**src/rtl/iot_crc_feeder_if.sv**
```systemverilog
// iot_crc_feeder_if -- byte-input, CRC-stage and result signals of iot_crc_feeder (rev 1.0)
`default_nettype none
`timescale 1ns/1ps

interface iot_crc_feeder_if;
  logic         in_en;
  logic [7:0]   iot_in;
  logic         busy;
  logic         crc_en;
  logic [127:0] crc_data;
  logic         crc_valid;
  logic [2:0]   crc_result;
  logic         o_valid;
  logic [127:0] o_frame;
  logic [2:0]   o_crc;
  logic         o_err;
  logic [7:0]   o_frame_idx;

  modport master (
    output in_en, iot_in, crc_valid, crc_result,
    input  busy, crc_en, crc_data, o_valid, o_frame, o_crc, o_err, o_frame_idx
  );

  modport slave (
    input  in_en, iot_in, crc_valid, crc_result,
    output busy, crc_en, crc_data, o_valid, o_frame, o_crc, o_err, o_frame_idx
  );
endinterface

`default_nettype wire

```
**src/rtl/iot_crc_feeder.sv**
```systemverilog
// iot_crc_feeder -- packs 16 bytes into a 128-bit frame, hands it to a CRC stage and
// reports frame, remainder and timeout status (rev 1.0)
`default_nettype none
`timescale 1ns/1ps

module iot_crc_feeder #(
  parameter int TIMEOUT = 255
) (
  input wire clk,
  input wire rst,
  iot_crc_feeder_if.slave bus
);

  localparam logic [2:0] S_COLLECT = 3'd0;
  localparam logic [2:0] S_ISSUE   = 3'd1;
  localparam logic [2:0] S_WAIT    = 3'd2;
  localparam logic [2:0] S_CAPTURE = 3'd3;
  localparam logic [2:0] S_OUT     = 3'd4;

  localparam logic [9:0] C_TMO_LAST = 10'(TIMEOUT - 1);

  logic [2:0]   r_state;
  logic [2:0]   w_next;
  logic [3:0]   r_byte_cnt;
  logic [9:0]   r_tmo;
  logic [127:0] r_buf;
  logic [127:0] r_crc_data;
  logic         r_crc_en;
  logic         r_valid;
  logic [127:0] r_frame;
  logic [2:0]   r_crc;
  logic         r_err;
  logic [7:0]   r_idx;

  logic         w_accept;
  logic         w_last;
  logic         w_tmo_hit;
  logic         w_busy;
  logic         w_enter_out;
  logic         w_tmo_exit;
  logic [2:0]   w_crc_d;
  logic [127:0] w_buf_shift;

  assign w_accept    = (r_state == S_COLLECT) && bus.in_en;
  assign w_last      = w_accept && (r_byte_cnt == 4'd15);
  assign w_tmo_hit   = (r_tmo == C_TMO_LAST);
  assign w_buf_shift = {r_buf[119:0], bus.iot_in};

  always_ff @(posedge clk or posedge rst) begin
    if (rst) begin
      r_state <= S_COLLECT;
    end else begin
      r_state <= w_next;
    end
  end

  always_comb begin
    w_next = r_state;
    case (r_state)
      S_COLLECT: if (w_last) w_next = S_ISSUE;
      S_ISSUE:   w_next = S_WAIT;
      S_WAIT: begin
        if (bus.crc_valid) begin
          w_next = S_CAPTURE;
        end else if (w_tmo_hit) begin
          w_next = S_OUT;
        end
      end
      S_CAPTURE: w_next = S_OUT;
      S_OUT:     w_next = S_COLLECT;
      default:   w_next = S_COLLECT;
    endcase
  end

  // A late crc_valid on the expiry cycle still wins over the timeout.
  always_comb begin
    w_busy      = 1'b0;
    w_enter_out = 1'b0;
    w_tmo_exit  = 1'b0;
    w_crc_d     = 3'b000;
    case (r_state)
      S_ISSUE, S_OUT: w_busy = 1'b1;
      S_WAIT: begin
        w_busy      = 1'b1;
        w_tmo_exit  = !bus.crc_valid && w_tmo_hit;
        w_enter_out = w_tmo_exit;
      end
      S_CAPTURE: begin
        w_busy      = 1'b1;
        w_enter_out = 1'b1;
        w_crc_d     = bus.crc_result;
      end
      default: ;
    endcase
  end

  always_ff @(posedge clk or posedge rst) begin
    if (rst) begin
      r_byte_cnt <= 4'd0;
      r_tmo      <= 10'd0;
      r_buf      <= 128'd0;
      r_crc_data <= 128'd0;
      r_crc_en   <= 1'b0;
      r_valid    <= 1'b0;
      r_frame    <= 128'd0;
      r_crc      <= 3'b000;
      r_err      <= 1'b0;
      r_idx      <= 8'd0;
    end else begin
      // The 4-bit counter wraps to 0 on the 16th byte, which starts the next frame.
      if (w_accept) begin
        r_buf      <= w_buf_shift;
        r_byte_cnt <= r_byte_cnt + 4'd1;
      end
      if (w_last) begin
        r_crc_data <= w_buf_shift;
      end
      r_crc_en <= w_last;
      r_tmo    <= (r_state == S_WAIT) ? r_tmo + 10'd1 : 10'd0;
      r_valid  <= w_enter_out;
      r_crc    <= w_crc_d;
      r_err    <= w_tmo_exit;
      if (w_enter_out) begin
        r_frame <= r_buf;
      end
      if (r_state == S_OUT) begin
        r_idx <= r_idx + 8'd1;
      end
    end
  end

  assign bus.busy        = w_busy;
  assign bus.crc_en      = r_crc_en;
  assign bus.crc_data    = r_crc_data;
  assign bus.o_valid     = r_valid;
  assign bus.o_frame     = r_frame;
  assign bus.o_crc       = r_crc;
  assign bus.o_err       = r_err;
  assign bus.o_frame_idx = r_idx;

endmodule

`default_nettype wire

```
**src/flat_wrapper.sv**
```systemverilog
// flat-port wrapper written by rule: the top's interface ports become plain ports
module iot_crc_feeder_flat 
#(
  parameter int TIMEOUT = 255
)
  (clk, rst, bus_in_en, bus_iot_in, bus_crc_valid, bus_crc_result, bus_busy, bus_crc_en, bus_crc_data, bus_o_valid, bus_o_frame, bus_o_crc, bus_o_err, bus_o_frame_idx);
  iot_crc_feeder_if bus_i ();
  input wire clk;
  input wire rst;
  input wire logic [$bits(bus_i.in_en)-1:0] bus_in_en;
  input wire logic [$bits(bus_i.iot_in)-1:0] bus_iot_in;
  input wire logic [$bits(bus_i.crc_valid)-1:0] bus_crc_valid;
  input wire logic [$bits(bus_i.crc_result)-1:0] bus_crc_result;
  output wire logic [$bits(bus_i.busy)-1:0] bus_busy;
  output wire logic [$bits(bus_i.crc_en)-1:0] bus_crc_en;
  output wire logic [$bits(bus_i.crc_data)-1:0] bus_crc_data;
  output wire logic [$bits(bus_i.o_valid)-1:0] bus_o_valid;
  output wire logic [$bits(bus_i.o_frame)-1:0] bus_o_frame;
  output wire logic [$bits(bus_i.o_crc)-1:0] bus_o_crc;
  output wire logic [$bits(bus_i.o_err)-1:0] bus_o_err;
  output wire logic [$bits(bus_i.o_frame_idx)-1:0] bus_o_frame_idx;
  assign bus_i.in_en = bus_in_en;
  assign bus_i.iot_in = bus_iot_in;
  assign bus_i.crc_valid = bus_crc_valid;
  assign bus_i.crc_result = bus_crc_result;
  assign bus_busy = bus_i.busy;
  assign bus_crc_en = bus_i.crc_en;
  assign bus_crc_data = bus_i.crc_data;
  assign bus_o_valid = bus_i.o_valid;
  assign bus_o_frame = bus_i.o_frame;
  assign bus_o_crc = bus_i.o_crc;
  assign bus_o_err = bus_i.o_err;
  assign bus_o_frame_idx = bus_i.o_frame_idx;
  iot_crc_feeder #(.TIMEOUT(TIMEOUT)) u_core (.clk(clk), .rst(rst), .bus(bus_i));
endmodule
```
**config.mk**
```make
export PLATFORM = asap7
export DESIGN_NAME = iot_crc_feeder_flat
export DESIGN_NICKNAME = d
export VERILOG_FILES = /design/src/rtl/iot_crc_feeder_if.sv /design/src/rtl/iot_crc_feeder.sv /design/src/flat_wrapper.sv
export SDC_FILE = /design/constraint.sdc
export NUM_CORES = 1
export LEC_CHECK = 0
export CAP_MARGIN = 20
export CORE_AREA = 1 1 29.6 15.6
export CORNER = BC
export DETAILED_ROUTE_END_ITERATION = 6
export DIE_AREA = 0 0 30.6 16.6
export DONT_BUFFER_PORTS = 1
export HOLD_SLACK_MARGIN = 3.0
export PLACE_DENSITY = 0.91
export SLEW_MARGIN = 20
export SYNTH_ARGS = -nofsm -noshare
export SYNTH_HDL_FRONTEND = slang
export SYNTH_SLANG_ARGS = --single-unit
```
**constraint.sdc**
```tcl
# times in ps, capacitances in fF
create_clock -name clk -period 1360 [get_ports clk]
set_input_delay 136 -clock clk [delete_from_list [all_inputs] [get_ports clk]]
set_output_delay 136 -clock clk [all_outputs]
set_load 2 [all_outputs]
```
# [Word-level counts from Yosys, hierarchy flattened]
# Cells that the tools add are included.
# W data, S select, Z words.
[op_classes] n_bitwise=0 eq_ne=8 shifts=0 n_lt_le_gt_ge=0 mul=0 n_reduce_logical=7 mux=9 div=0 n_addsub=3
[ops] cell="$mux W3" count=4
[ops] cell="$pmux W3 S4" count=1
[ops] cell="$add A10 B1 Y10 const B" count=1
[ops] cell="$eq A10 B8 Y1 const B" count=1
[ops] cell="$mux W10" count=1
[ops] cell="$add A8 B1 Y8 const B" count=1
[ops] cell="$eq A3 B2 Y1 const B" count=2
[ops] cell="$add A4 B1 Y4 const B" count=1
[ops] cell="$eq A4 B4 Y1 const B" count=1
[ops] cell="$reduce_or A4 Y1" count=1
[ops] cell="$eq A3 B1 Y1 const B" count=1
[ops] cell="$eq A3 B3 Y1 const B" count=1
[ops] cell="$logic_and A1 B1 Y1" count=3
[ops] cell="$logic_not A3 Y1" count=1
[ops] cell="$ne A3 B2 Y1 const B" count=1
[ops] cell="$mux W1" count=2
[ops] cell="$ne A2 B1 Y1 const B" count=1
[ops] cell="$pmux W1 S2" count=1
[ops] cell="$reduce_and A2 Y1" count=1
[ops] cell="$logic_not A1 Y1" count=1
[totals] ram_bits=0 ff_bits=415 word_cells=38 mem_count=0 rom_bits=0 latchBits=0 inputBits=15 output_inout_bits=271

# [Depth between registers and ports, before layout]
# Gate-level depths: netlist of the first run.
[depth] word_depth=5 ltp_mapped=9 depth_no_buf=5

# [Worst setup path before layout of the first run]
# No wires, ideal clock.
[synth_timing] kind="input port to flip-flop" startpoint="input port bus_in_en" endpoint="register u_core.r_crc_data[0], in the netlist u_core.bus.crc_data[0]" t_required_ps=1345.4 path_slack_ps=1056.0 cell_stages=9 path_buffers=4 t_arrival_ps=289.3 setup_ps=14.6 cell_sequence="INVx1 > OR4x1 > BUFx3 > OR5x1 > BUFx3 > BUFx12f > BUFx6f > NAND2x1 > OA21x2"
[synth_via] elab_chain_len=2
[synth_lines] element="start: declaration" line_no="flat_wrapper.sv:10" source="input wire logic [$bits(bus_i.in_en)-1:0] bus_in_en;"
[synth_lines] element="$logic_and A1 B1 Y1" line_no="iot_crc_feeder.sv:44" source="assign w_accept = (r_state == S_COLLECT) && bus.in_en;"
[synth_lines] element="$logic_and A1 B1 Y1" line_no="iot_crc_feeder.sv:45" source="assign w_last = w_accept && (r_byte_cnt == 4'd15);"
[synth_lines] element="end signal: assignment" line_no="iot_crc_feeder.sv:116" source="r_crc_data <= w_buf_shift;"
[synth_lines] element="end: declaration" line_no="iot_crc_feeder.sv:27" source="logic [127:0] r_crc_data;"
# No other way between the ends.
# A chain may end at the register's enable or synchronous reset.

# [Worst setup path in the final report of the first run]
[layout_timing] startpoint="register u_core.r_state[1]" endpoint="register u_core.r_frame[70], in the netlist u_core.bus.o_frame[70]"
[layout_via] elab_chain_len=2 elab_cells_between_ends=3 classes_between="2 x eq/ne; 1 x mux"
[layout_lines] element="start: declaration" line_no="iot_crc_feeder.sv:22" source="logic [2:0] r_state;"
[layout_lines] element="start signal: assignment" line_no="iot_crc_feeder.sv:53" source="r_state <= w_next;"
[layout_lines] element="$eq A3 B2 Y1" line_no="iot_crc_feeder.sv:81" source="case (r_state)"
[layout_lines] element="$pmux W1 S2 (*)" line_no="iot_crc_feeder.sv:81"
[layout_lines] element="end signal: assignment" line_no="iot_crc_feeder.sv:124" source="r_frame <= r_buf;"
[layout_lines] element="end: declaration" line_no="iot_crc_feeder.sv:30" source="logic [127:0] r_frame;"
# Mark *: on every way between the ends. The rest lies on a longest branch, timed or not.

==> metrics.cfg, run 1 <==
[finish]
final_area_um2 = 288
fillers = 1851
diodes = 0
multi_input_area_um2 = 86.4
drive_gt1_frac = 0.235
nets = 2004
final_core_util = 0.704
syn_to_final_growth_pct = 9.43
register_area_um2 = 157

[worst_setup_path]
worstSetupEndpoint = u_core.bus.o_frame[70]
cp-end-kind = register
reg2regPathDepth = 6
required_ps = 1410
startpoint_type = register
rr_endpoint = u_core.bus.o_frame[70]
crit_start = u_core.r_state[1]
worstPathMaxFanout = 54
r2r_slack_ps = 927
r2r_start = u_core.r_state[1]
setup.worst_path.class = reg2reg
critical_path_arrival_ps = 482

[sta]
period_share = 0.318
clock.fmax_mhz = 2310
finClkSkew_ps = 8.69
period_minus_slack_ps = 433
hold_viol = 0
drv_slew = 0
hold_slack_ps = 40.8
setup_tns_ps = 0
finalSetupViolations = 0
max_slew.worst_pin.slew_ps = 285
rsz0062_at_grt = no
max_slew_margin = 0.109

[route]
wl_per_cell_um = 2.51
viasPerCell = 7.48
dr_wl_m3_um = 2570
wl_um = 5340
drt.antenna.violating_nets = 0
vias = 16000
wl_m2_um = 1750
drt-initial-drc-count = 597
wl_m4_um = 811
drc_errors = 0
dr.pass1.iters = 4

[clock_network]
cts_setup_buffers = 0
clkSinkCount = 415
clock_latency_ps = 70
cts_hold_buf = 0
cts.repair.resized = 0
clk_pin_slew_ps = 16
htreeDepth = 1
cts_tree = built
cts-root-buf = BUFx8
cts_buffers = 19
clockBufferDepth = 3

[global_route]
overflow = 0
gr-usage-all-layers = 0.124
grt_pass1_wl_um = 8130
grt_pass1_vias = 14000
grt_start_max_net_pins = 139

[yosys]
synth.top_cells.by_count = 415 x DFFASRHQNx1, 277 x INVx1, 240 x AOI21x1
synthCells = 1622
synthMostInstantiatedCell = DFFASRHQNx1
synth.distinct_cells = 26
yosysSeqAreaShare = 0.598
yosysWarnings = 1
netlist_area_um2 = 263
synth_area_per_cell_um2 = 0.162
yosys-top-cells-area = DFFASRHQNx1 60%, AOI21x1 11%, AND2x2 7.3%
ys_ff_latch = 415
synth_area_leader_cell = DFFASRHQNx1
synth_ff_type = DFFASRHQNx1
async_flop_share = 1.00
synth_top_cell_area_share = 0.598

[floorplan]
die_area_um2 = 508
pin_count = 286
die_h_um = 16.6
core-area_um2 = 409
die_width_um = 30.6
start_util = 0.644
rows = 53

[place]
hpwl_um = 3800
finalWeightedCongestion = 0.578
io_buffers = 0
placed_area_um2 = 280

[status]
status = finished clean

[pwr]
leakage_nw = 150
powerDensity_mw_per_mm2 = 6220
ir_drop_mv = 1.66
finalPower_mw = 1.79

[hold_path]
worstHoldPathType = reg2reg
hold_start = u_core.r_buf[127]

[job]
drv_cap = 0

## cell usage in the layout (no fill, tap or decap)
master,netlist,final
DFFASRHQNx1,415,415
TIEHIx1,1,415
INVx1,277,276
AOI21x1,240,240
AND2x2,221,221
NAND2x1,148,148
OA21x2,148,148
AND2x4,30,30
BUFx16f,0,20
AND3x1,14,13
BUFx3,12,10
XNOR2x2,7,7
BUFx8,0,6
OR3x1,5,5
XOR2x2,5,5
OR2x2,4,4
OAI21x1,4,4
OR4x1,4,3
BUFx12,0,3
BUFx6f,1,3
NOR2x1,3,2
AND4x1,2,2
INVx3,1,2
NOR3x1,2,2
AO31x2,2,2
OR5x1,3,2
INVx4,0,2
BUFx2,68,2
OR4x2,0,1
AND3x2,0,1
NOR2x2,0,1
OR5x2,0,1
NAND3x1,1,1
INVx5,0,1
## power breakdown
group | leakage (nW) | internal (mW) | switching [mW]
Combinational | 90.1 | 0.244 | 0.334
Clock | 7.12 | 0.146 | 0.150
Sequential | 52.3 | 0.738 | 0.181
## layer usage
| layer | GRT usage | up-vias | part of all wire |
|---|---|---|---|
| M5 | 0.0243 | 0 | 0.039 |
| M2 | 0.306 | 8922 | 0.33 |
| M4 | 0.0455 | 254 | 0.15 |
| M1 | - | 5267 | - |
| M7 | 0 | - | 0 |
| M3 | 0.242 | 1507 | 0.48 |
| M6 | 0 | 0 | 0 |
## state kept, by name, indices dropped and copies added (netlist names), 3 cells and up
register,count
u_core.bus.o_crc,3
u_core.r_tmo,10
u_core.bus.crc_data,128
u_core.bus.o_frame_idx,8
u_core.r_state,3
u_core.bus.o_frame,128
u_core.r_byte_cnt,4
u_core.r_buf,128
## how the worst min path moves through the flow
stage	end	slack (ps)	cells after the start
final	u_core.r_buf[127]	41	1
after global routing	u_core.r_buf[127]	42	1
after CTS	u_core.r_buf[127]	41	1
after detailed placement	u_core.r_buf[127]	41	1
after global placement	u_core.r_buf[125]	41	1
after floorplan	u_core.r_buf[120]	40	1
## cell type report
class                      instances  share of cell area
sequential                       415               0.546
multi-input combinational        843               0.300
tie                              415              0.0631
inverter                         278              0.0424
clock buffer                      27              0.0244
tap                              133              0.0135
timing repair buffer              17             0.00901
clock inverter                     3            0.000962
## worst max-delay path, stage by stage (launching register included)
cell         delay (ps)
DFFASRHQNx1          55
INVx3                19
AND3x1               33
AO31x2               82
BUFx3                46
BUFx3                70
OA21x2               31
## kinds of logic (layout without fill, tap and decap cells)
| family | count (synthesis) | in the layout | share of synthesized area |
|---|---|---|---|
| buf+inv | 363 | 325 | 0.0737 |
| xor+xnor | 12 | 12 | 0.00732 |
| simple gates | 437 | 437 | 0.153 |
| other cells | 1 | 415 | 0.000166 |
| flops | 415 | 415 | 0.598 |
| compound gates | 394 | 394 | 0.167 |
## through the flow
step	setup WS [ps]	cells
2_1_floorplan	427	2036
3_3_place_gp	891	2097
3_5_place_dp	890	2099
4_1_cts	944	2129
5_1_grt	916	2131
6_report	927	2131
Power figures use the tool's default switching activity.
==> inputs of run 2 (changes only) <==
--- a/config.mk
+++ b/config.mk
@@ -5,14 +5,15 @@
 export SDC_FILE = /design/constraint.sdc
 export NUM_CORES = 1
 export LEC_CHECK = 0
+export ABC_AREA = 1
 export CAP_MARGIN = 20
-export CORE_AREA = 1 1 29.6 15.6
+export CORE_AREA = 1 1 31.4 16.5
 export CORNER = BC
 export DETAILED_ROUTE_END_ITERATION = 6
-export DIE_AREA = 0 0 30.6 16.6
+export DIE_AREA = 0 0 32.4 17.5
 export DONT_BUFFER_PORTS = 1
 export HOLD_SLACK_MARGIN = 3.0
-export PLACE_DENSITY = 0.91
+export PLACE_DENSITY = 0.89
 export SLEW_MARGIN = 20
 export SYNTH_ARGS = -nofsm -noshare
 export SYNTH_HDL_FRONTEND = slang
==> constraint.sdc (replaced) <==
# times in ps, capacitances in fF
create_clock -name clk -period 410 [get_ports clk]
set_input_delay 41 -clock clk [delete_from_list [all_inputs] [get_ports clk]]
set_output_delay 41 -clock clk [all_outputs]
set_load 2 [all_outputs]
==> metrics.cfg, run 2 <==
[status]
status = finished clean  ; unchanged

[global_route]
gr-usage-all-layers = 0.121  ; was 0.124
grt_pass1_vias = 15600  ; was 14000
overflow = 0  ; unchanged
grt_start_max_net_pins = 178  ; was 139
grt_pass1_wl_um = 8780  ; was 8130 µm

[yosys]
yosysSeqAreaShare = 0.547  ; was 0.598
synthMostInstantiatedCell = INVx1  ; was DFFASRHQNx1
synth_area_leader_cell = DFFASRHQNx1  ; unchanged
yosys-top-cells-area = DFFASRHQNx1 55%, NAND2x1 11%, NAND2x2 9.2%  ; was DFFASRHQNx1 60%, AOI21x1 11%, AND2x2 7.3%
synth_compound_area_frac = 0.0975  ; was 0.167
synth_ff_type = DFFASRHQNx1  ; unchanged
synth_fa_ha_area_frac = 0  ; unchanged
synth_area_per_cell_um2 = 0.149  ; was 0.162 µm²
synthCells = 1924  ; was 1622
synth_top_cell_area_share = 0.547  ; was 0.598
async_flop_share = 1.00  ; unchanged
netlist_area_um2 = 287  ; was 263 µm²
synth_xor_area_frac = 0.00502  ; was 0.00732
synth.top_cells.by_count = 424 x INVx1, 415 x DFFASRHQNx1, 351 x NAND2x1  ; was 415 x DFFASRHQNx1, 277 x INVx1, 240 x AOI21x1
synth.distinct_cells = 22  ; was 26
synth-simple-area-share = 0.255  ; was 0.153
synth_comb_area_leader = simple AND/OR/NAND/NOR gates  ; was compound AO/OA/AOI/OAI gates
ys_ff_latch = 415  ; unchanged
yosysWarnings = 1  ; unchanged

[route]
wl_m2_um = 1750  ; about the same
wl_per_cell_um = 2.25  ; was 2.51 µm
drt-initial-drc-count = 502  ; was 597
dr.pass1.iters = 4  ; unchanged
vias = 17300  ; was 16000
drt.antenna.violating_nets = 0  ; unchanged
wl_m4_um = 840  ; was 811 µm
wl_um = 5720  ; was 5340 µm
dr_wl_m3_um = 2850  ; was 2570 µm
viasPerCell = 6.83  ; was 7.48
drc_errors = 0  ; unchanged

[place]
io_buffers = 0  ; unchanged
dp.cells = 2441  ; was 2099
hpwl_um = 4210  ; was 3800 µm
finalWeightedCongestion = 0.578  ; about the same

[hold_path]
worstHoldPathType = in2reg  ; was reg2reg

[floorplan]
die_width_um = 32.4  ; was 30.6 µm
die_area_um2 = 567  ; was 508 µm²
rows = 57  ; was 53
die_h_um = 17.5  ; was 16.6 µm
pin_count = 286  ; unchanged
start_util = 0.615  ; was 0.644
core-area_um2 = 467  ; was 409 µm²

[sta]
hold_slack_ps = 6.44  ; was 40.8 ps
hold_viol = 0  ; unchanged
max_slew_margin = 0.423  ; was 0.109
finalSetupViolations = 0  ; unchanged
clock.fmax_mhz = 3140  ; was 2310 MHz
period_minus_slack_ps = 318  ; was 433 ps
drv_slew = 0  ; unchanged
period_share = 0.777  ; was 0.318
setup_tns_ps = 0  ; unchanged
max_slew.worst_pin.slew_ps = 185  ; was 285 ps
rsz0062_at_grt = no  ; unchanged
finClkSkew_ps = 9.78  ; was 8.69 ps

[job]
drv_cap = 0  ; unchanged

[clock_network]
cts_setup_buffers = 0  ; unchanged
cts_buffers = 19  ; unchanged
clk_pin_slew_ps = 23  ; was 16 ps
clock_latency_ps = 72  ; was 70 ps
cts-root-buf = BUFx8  ; unchanged
cts.repair.resized = 0  ; unchanged
htreeDepth = 1  ; unchanged
clkSinkCount = 415  ; unchanged
cts_tree = built  ; unchanged
clockBufferDepth = 3  ; unchanged

[pwr]
powerDensity_mw_per_mm2 = 19800  ; was 6220 mW/mm²
ir_drop_mv = 6.86  ; was 1.66 mV
finalPower_mw = 6.34  ; was 1.79 mW
leakage_nw = 144  ; was 150 nW

[worst_setup_path]
crit_chain = INVx2, NOR2x2, NAND2x2, NOR2x2, BUFx2, INVx2, OAI21x1, BUFx6f, BUFx3, NAND2x1, NAND2x1  ; was INVx3, AND3x1, AO31x2, BUFx3, BUFx3, OA21x2
setup.worst_path.class = reg2reg  ; unchanged
startpoint_type = register  ; unchanged
crit_buf_inv = 5  ; was 3
cp_top_family = buffers and inverters  ; unchanged
max_stage_delay_ps = 56  ; was 82 ps
worstPathMaxFanout = 16  ; was 54
critPathSlowestCell = DFFASRHQNx1  ; was AO31x2
required_ps = 463  ; was 1410 ps
critical_path_arrival_ps = 372  ; was 482 ps
cp-end-kind = register  ; unchanged

[finish]
nets = 2401  ; was 2004
layout_common_cells = 423 x INVx1, 415 x DFFASRHQNx1, 415 x TIEHIx1  ; was 415 x DFFASRHQNx1, 415 x TIEHIx1, 276 x INVx1
final_common_cell = INVx1
syn_to_final_growth_pct = 11.3  ; was 9.43%
diodes = 0  ; unchanged
fillers = 2049  ; was 1851
layout.cells.non_filler = 2540  ; was 2131
drive_gt1_frac = 0.146  ; was 0.235

[run 2: cell types whose count changed in the layout (fill, tap and decap cells not counted), moves of 146 or more]
cell,before,now
AND2x2,221,4
NAND2x1,148,350
AOI21x1,240,6
OA21x2,148,2
NOR2x1,2,148
INVx1,276,423
NAND2x2,0,182
[run 2: path summary, 6_finish.rpt]
| kind | to | startpoint | slack (ps) | cells after the start |
|---|---|---|---|---|
| min reg2reg | u_core.bus.crc_data[86] | u_core.r_buf[78] | 38 | 1 |
| max in group asynchronous | u_core.r_buf[107] | rst | 212 | 6 |
| min in group asynchronous | u_core.bus.crc_data[65] | rst | 7 | 4 |
| min | u_core.r_state[0] | bus_in_en | 6 | 5 |
| max reg2reg | u_core.bus.o_frame[120] | u_core.r_state[2] | 92 | 11 |
| max | u_core.bus.o_frame[120] | u_core.r_state[2] | 92 | 11 |
[run 2: tightest hold or removal path: cells and delay by family]
| kind | cells | cell delay, ps |
|---|---|---|
| compound gates | 1 | 7 |
| buf+inv | 3 | 37 |
| simple gates | 1 | 6 |
[run 2: cell type report]
type | instances | area [µm²] | share of cell area
multi-input combinational | 994 | 103 | 0.322
sequential | 415 | 157 | 0.492
inverter | 426 | 18.8 | 0.0587
tie | 415 | 18.2 | 0.0568
tap | 143 | 4.17 | 0.0130
timing repair buffer | 115 | 10.5 | 0.0327
clock buffer | 29 | 7.54 | 0.0236
clock inverter | 3 | 0.321 | 0.00100
[run 2: timing repair]
item,in CTS,in global routing
hold buffers,63,2
hold endpoints to repair,152,46
setup endpoints to repair,0,0
[run 2: cells by family after synthesis]
kind of cell	after synthesis
and+or+nand+nor	711
DFF	415
buffers and inverters	514
xor gates and xnor gates	9
AOI/OAI and AO/OA	274
other	1
[run 2: report_power, final]
group	leakage (nW)	switching [mW]	internal, mW
clock network	7.65	0.506	0.520
logic	92.2	1.84	0.856
registers	44.1	0.422	2.19
total	144	2.77	3.57
[run 2: per-stage QoR]
step           area (µm²)  setup slack [ps]  utilization
6_report              320              91.5        0.685
5_1_grt               320              86.7        0.685
4_1_cts               319               104        0.683
3_5_place_dp          307               123        0.656
3_3_place_gp          306               130        0.656
2_1_floorplan         306               109            -
[run 2: routing by layer]
| layer | part of all wire | vias to the layer above | track usage |
|---|---|---|---|
| M1 | - | 6074 | - |
| M2 | 0.31 | 9559 | 0.278 |
| M3 | 0.50 | 1407 | 0.250 |
| M4 | 0.15 | 292 | 0.0470 |
| M5 | 0.050 | 4 | 0.0234 |
| M6 | 0.00017 | 4 | 0 |
| M7 | 0.0010 | - | 0.000706 |
==> inputs of run 3 (changes only) <==
--- a/config.mk
+++ b/config.mk
@@ -7,13 +7,13 @@
 export LEC_CHECK = 0
 export ABC_AREA = 1
 export CAP_MARGIN = 20
-export CORE_AREA = 1 1 31.4 16.5
+export CORE_AREA = 1 1 32.9 17.2
 export CORNER = BC
 export DETAILED_ROUTE_END_ITERATION = 6
-export DIE_AREA = 0 0 32.4 17.5
+export DIE_AREA = 0 0 33.9 18.2
 export DONT_BUFFER_PORTS = 1
 export HOLD_SLACK_MARGIN = 3.0
-export PLACE_DENSITY = 0.89
+export PLACE_DENSITY = 0.85
 export SLEW_MARGIN = 20
 export SYNTH_ARGS = -nofsm -noshare
 export SYNTH_HDL_FRONTEND = slang
==> constraint.sdc (replaced) <==
# times in ps, capacitances in fF
create_clock -name clk -period 275 [get_ports clk]
set_input_delay 27.5 -clock clk [delete_from_list [all_inputs] [get_ports clk]]
set_output_delay 27.5 -clock clk [all_outputs]
set_load 2 [all_outputs]
==> metrics.cfg, run 3 (same netlist as run 2, synthesis figures left out) <==
[clock_network]
cts_setup_buffers = 0  ; unchanged
clkSinkCount = 415  ; unchanged
cts-root-buf = BUFx8  ; unchanged
cts_tree = built  ; unchanged
clockBufferDepth = 3  ; unchanged
clock_latency_ps = 69  ; was 72 ps
cts_hold_buf = 74  ; was 63
cts_buffers = 19  ; unchanged
htreeDepth = 1  ; unchanged
clk_pin_slew_ps = 19  ; was 23 ps

[floorplan]
die_width_um = 33.9  ; was 32.4 µm
start_util = 0.566  ; was 0.615
die_area_um2 = 617  ; was 567 µm²
core-area_um2 = 508  ; was 467 µm²
rows = 59  ; was 57
pin_count = 286  ; unchanged
die_h_um = 18.2  ; was 17.5 µm

[worst_setup_path]
cp-end-kind = register  ; unchanged
crit_chain = INVx2, NOR2x2, NAND2x2, NOR2x2, BUFx2, INVx2, OAI21x1, BUFx6f, BUFx3, NAND2x2, NAND2x2  ; was INVx2, NOR2x2, NAND2x2, NOR2x2, BUFx2, INVx2, OAI21x1, BUFx6f, BUFx3, NAND2x1, NAND2x1
required_ps = 324  ; was 463 ps
setup.worst_path.class = reg2reg  ; unchanged
max_stage_delay_ps = 54  ; was 56 ps
crit_buf_inv = 5  ; unchanged
critPathMostFrequentCell = NAND2x2
startpoint_type = register  ; unchanged
cp_top_family = buffers and inverters  ; unchanged
worstPathMaxFanout = 9  ; was 16
critPathSlowestCell = DFFASRHQNx1  ; unchanged
r2r_slack_ps = 8  ; was 92 ps
critical_path_arrival_ps = 316  ; was 372 ps

[finish]
final_common_cell = INVx1  ; unchanged
drive_gt1_frac = 0.151  ; was 0.146
layout_common_cells = 423 x INVx1, 415 x DFFASRHQNx1, 415 x TIEHIx1  ; unchanged
register_area_um2 = 157  ; unchanged
multi_input_area_um2 = 103  ; unchanged
nets = 2415  ; was 2401
syn_to_final_growth_pct = 11.8  ; was 11.3%
fillers = 2379  ; was 2049
diodes = 0  ; unchanged
final_core_util = 0.633  ; was 0.685

[route]
drc_errors = 0  ; unchanged
drt-initial-drc-count = 563  ; was 502
wl_per_cell_um = 2.16  ; was 2.25 µm
vias = 17100  ; was 17300
dr.pass1.iters = 4  ; unchanged
wl_um = 5540  ; was 5720 µm
drt.antenna.violating_nets = 0  ; unchanged
viasPerCell = 6.66  ; was 6.83

[pwr]
finalPower_mw = 9.43  ; was 6.34 mW
powerDensity_mw_per_mm2 = 29300  ; was 19800 mW/mm²
ir_drop_mv = 10.6  ; was 6.86 mV
leakage_nw = 146  ; was 144 nW

[sta]
rsz0062_at_grt = no  ; unchanged
max_slew.worst_pin.slew_ps = 235  ; was 185 ps
finClkSkew_ps = 8.73  ; was 9.78 ps
setup_tns_ps = 0  ; unchanged
hold_viol = 0  ; unchanged
clock.fmax_mhz = 3750  ; was 3140 MHz
period_minus_slack_ps = 267  ; was 318 ps
finalSetupViolations = 0  ; unchanged
max_slew_margin = 0.267  ; was 0.423
drv_slew = 0  ; unchanged
period_share = 0.971  ; was 0.777

[place]
hpwl_um = 3990  ; was 4210 µm
finalWeightedCongestion = 0.586  ; was 0.578
io_buffers = 0  ; unchanged

[global_route]
grt_pass1_wl_um = 8620  ; was 8780 µm
grt_pass1_vias = 15700  ; was 15600
gr-usage-all-layers = 0.108  ; was 0.121
overflow = 0  ; unchanged
grt_start_max_net_pins = 117  ; was 178

[hold_path]
worstHoldPathType = in2reg  ; unchanged

[status]
status = finished clean  ; unchanged

[job]
drv_cap = 0  ; unchanged

## run 3: changes by cell type in the layout (fill, tap and decap cells not counted), moves of 2 or more
cell and delta:
INVx3 +2, BUFx2 +9, BUFx16f -2, BUFx8 +3, INVx4 -2, BUFx6f +8
## run 3: path summary, 6_finish.rpt
path                                         from                       end  cells past startpoint
worst min register to register   u_core.r_buf[52]   u_core.bus.crc_data[60]                      1
max in group asynchronous                     rst          u_core.r_buf[76]                      5
min in group asynchronous                     rst  u_core.bus.crc_data[107]                      5
worst max register to register  u_core.r_state[2]    u_core.bus.o_frame[82]                     11
worst min-delay path                bus_iot_in[3]           u_core.r_buf[3]                      5
worst max-delay path            u_core.r_state[2]    u_core.bus.o_frame[82]                     11
## run 3: cell type report
type | count | share of cell area
Inverter | 426 | 0.0584
Clock inverter | 2 | 0.000454
Timing Repair Buffer | 129 | 0.0370
Sequential cell | 415 | 0.490
Tap cell | 148 | 0.0134
Clock buffer | 31 | 0.0240
Tie cell | 415 | 0.0565
Multi-Input combinational cell | 994 | 0.321
## run 3: worst register-to-register path, stage delays in order (launching register included)
cell and delay, ps:
DFFASRHQNx1 54, INVx2 13, NOR2x2 18, NAND2x2 18
NOR2x2 12, BUFx2 17, INVx2 10, OAI21x1 18
BUFx6f 20, BUFx3 36, NAND2x2 19, NAND2x2 11
## run 3: where the power goes
part | switching, mW | total, mW | internal [mW]
sequential | 0.608 | 3.87 | 3.27
clock | 0.754 | 1.54 | 0.782
combinational | 2.73 | 4.02 | 1.29
## run 3: per-layer routing
layer	wire length (µm)	up-vias	global-route usage
M7	0	-	0
M1	-	6103	-
M5	262	2	0.0200
M4	503	301	0.0225
M2	1730	9481	0.235
M6	0	0	0
M3	3040	1172	0.249
## run 3: per-stage QoR
stage | instances | worst slack (ps) | cell area (µm²) | hold slack, ps
floorplan | 2338 | 53.5 | 306 | 27.4
global placement | 2453 | 35.5 | 308 | 27.7
detailed placement | 2453 | 32.8 | 308 | 27.8
CTS | 2560 | 13.8 | 321 | 3.21
global route | 2560 | 1.00 | 321 | 4.96
finish | 2560 | 7.99 | 321 | 7.93
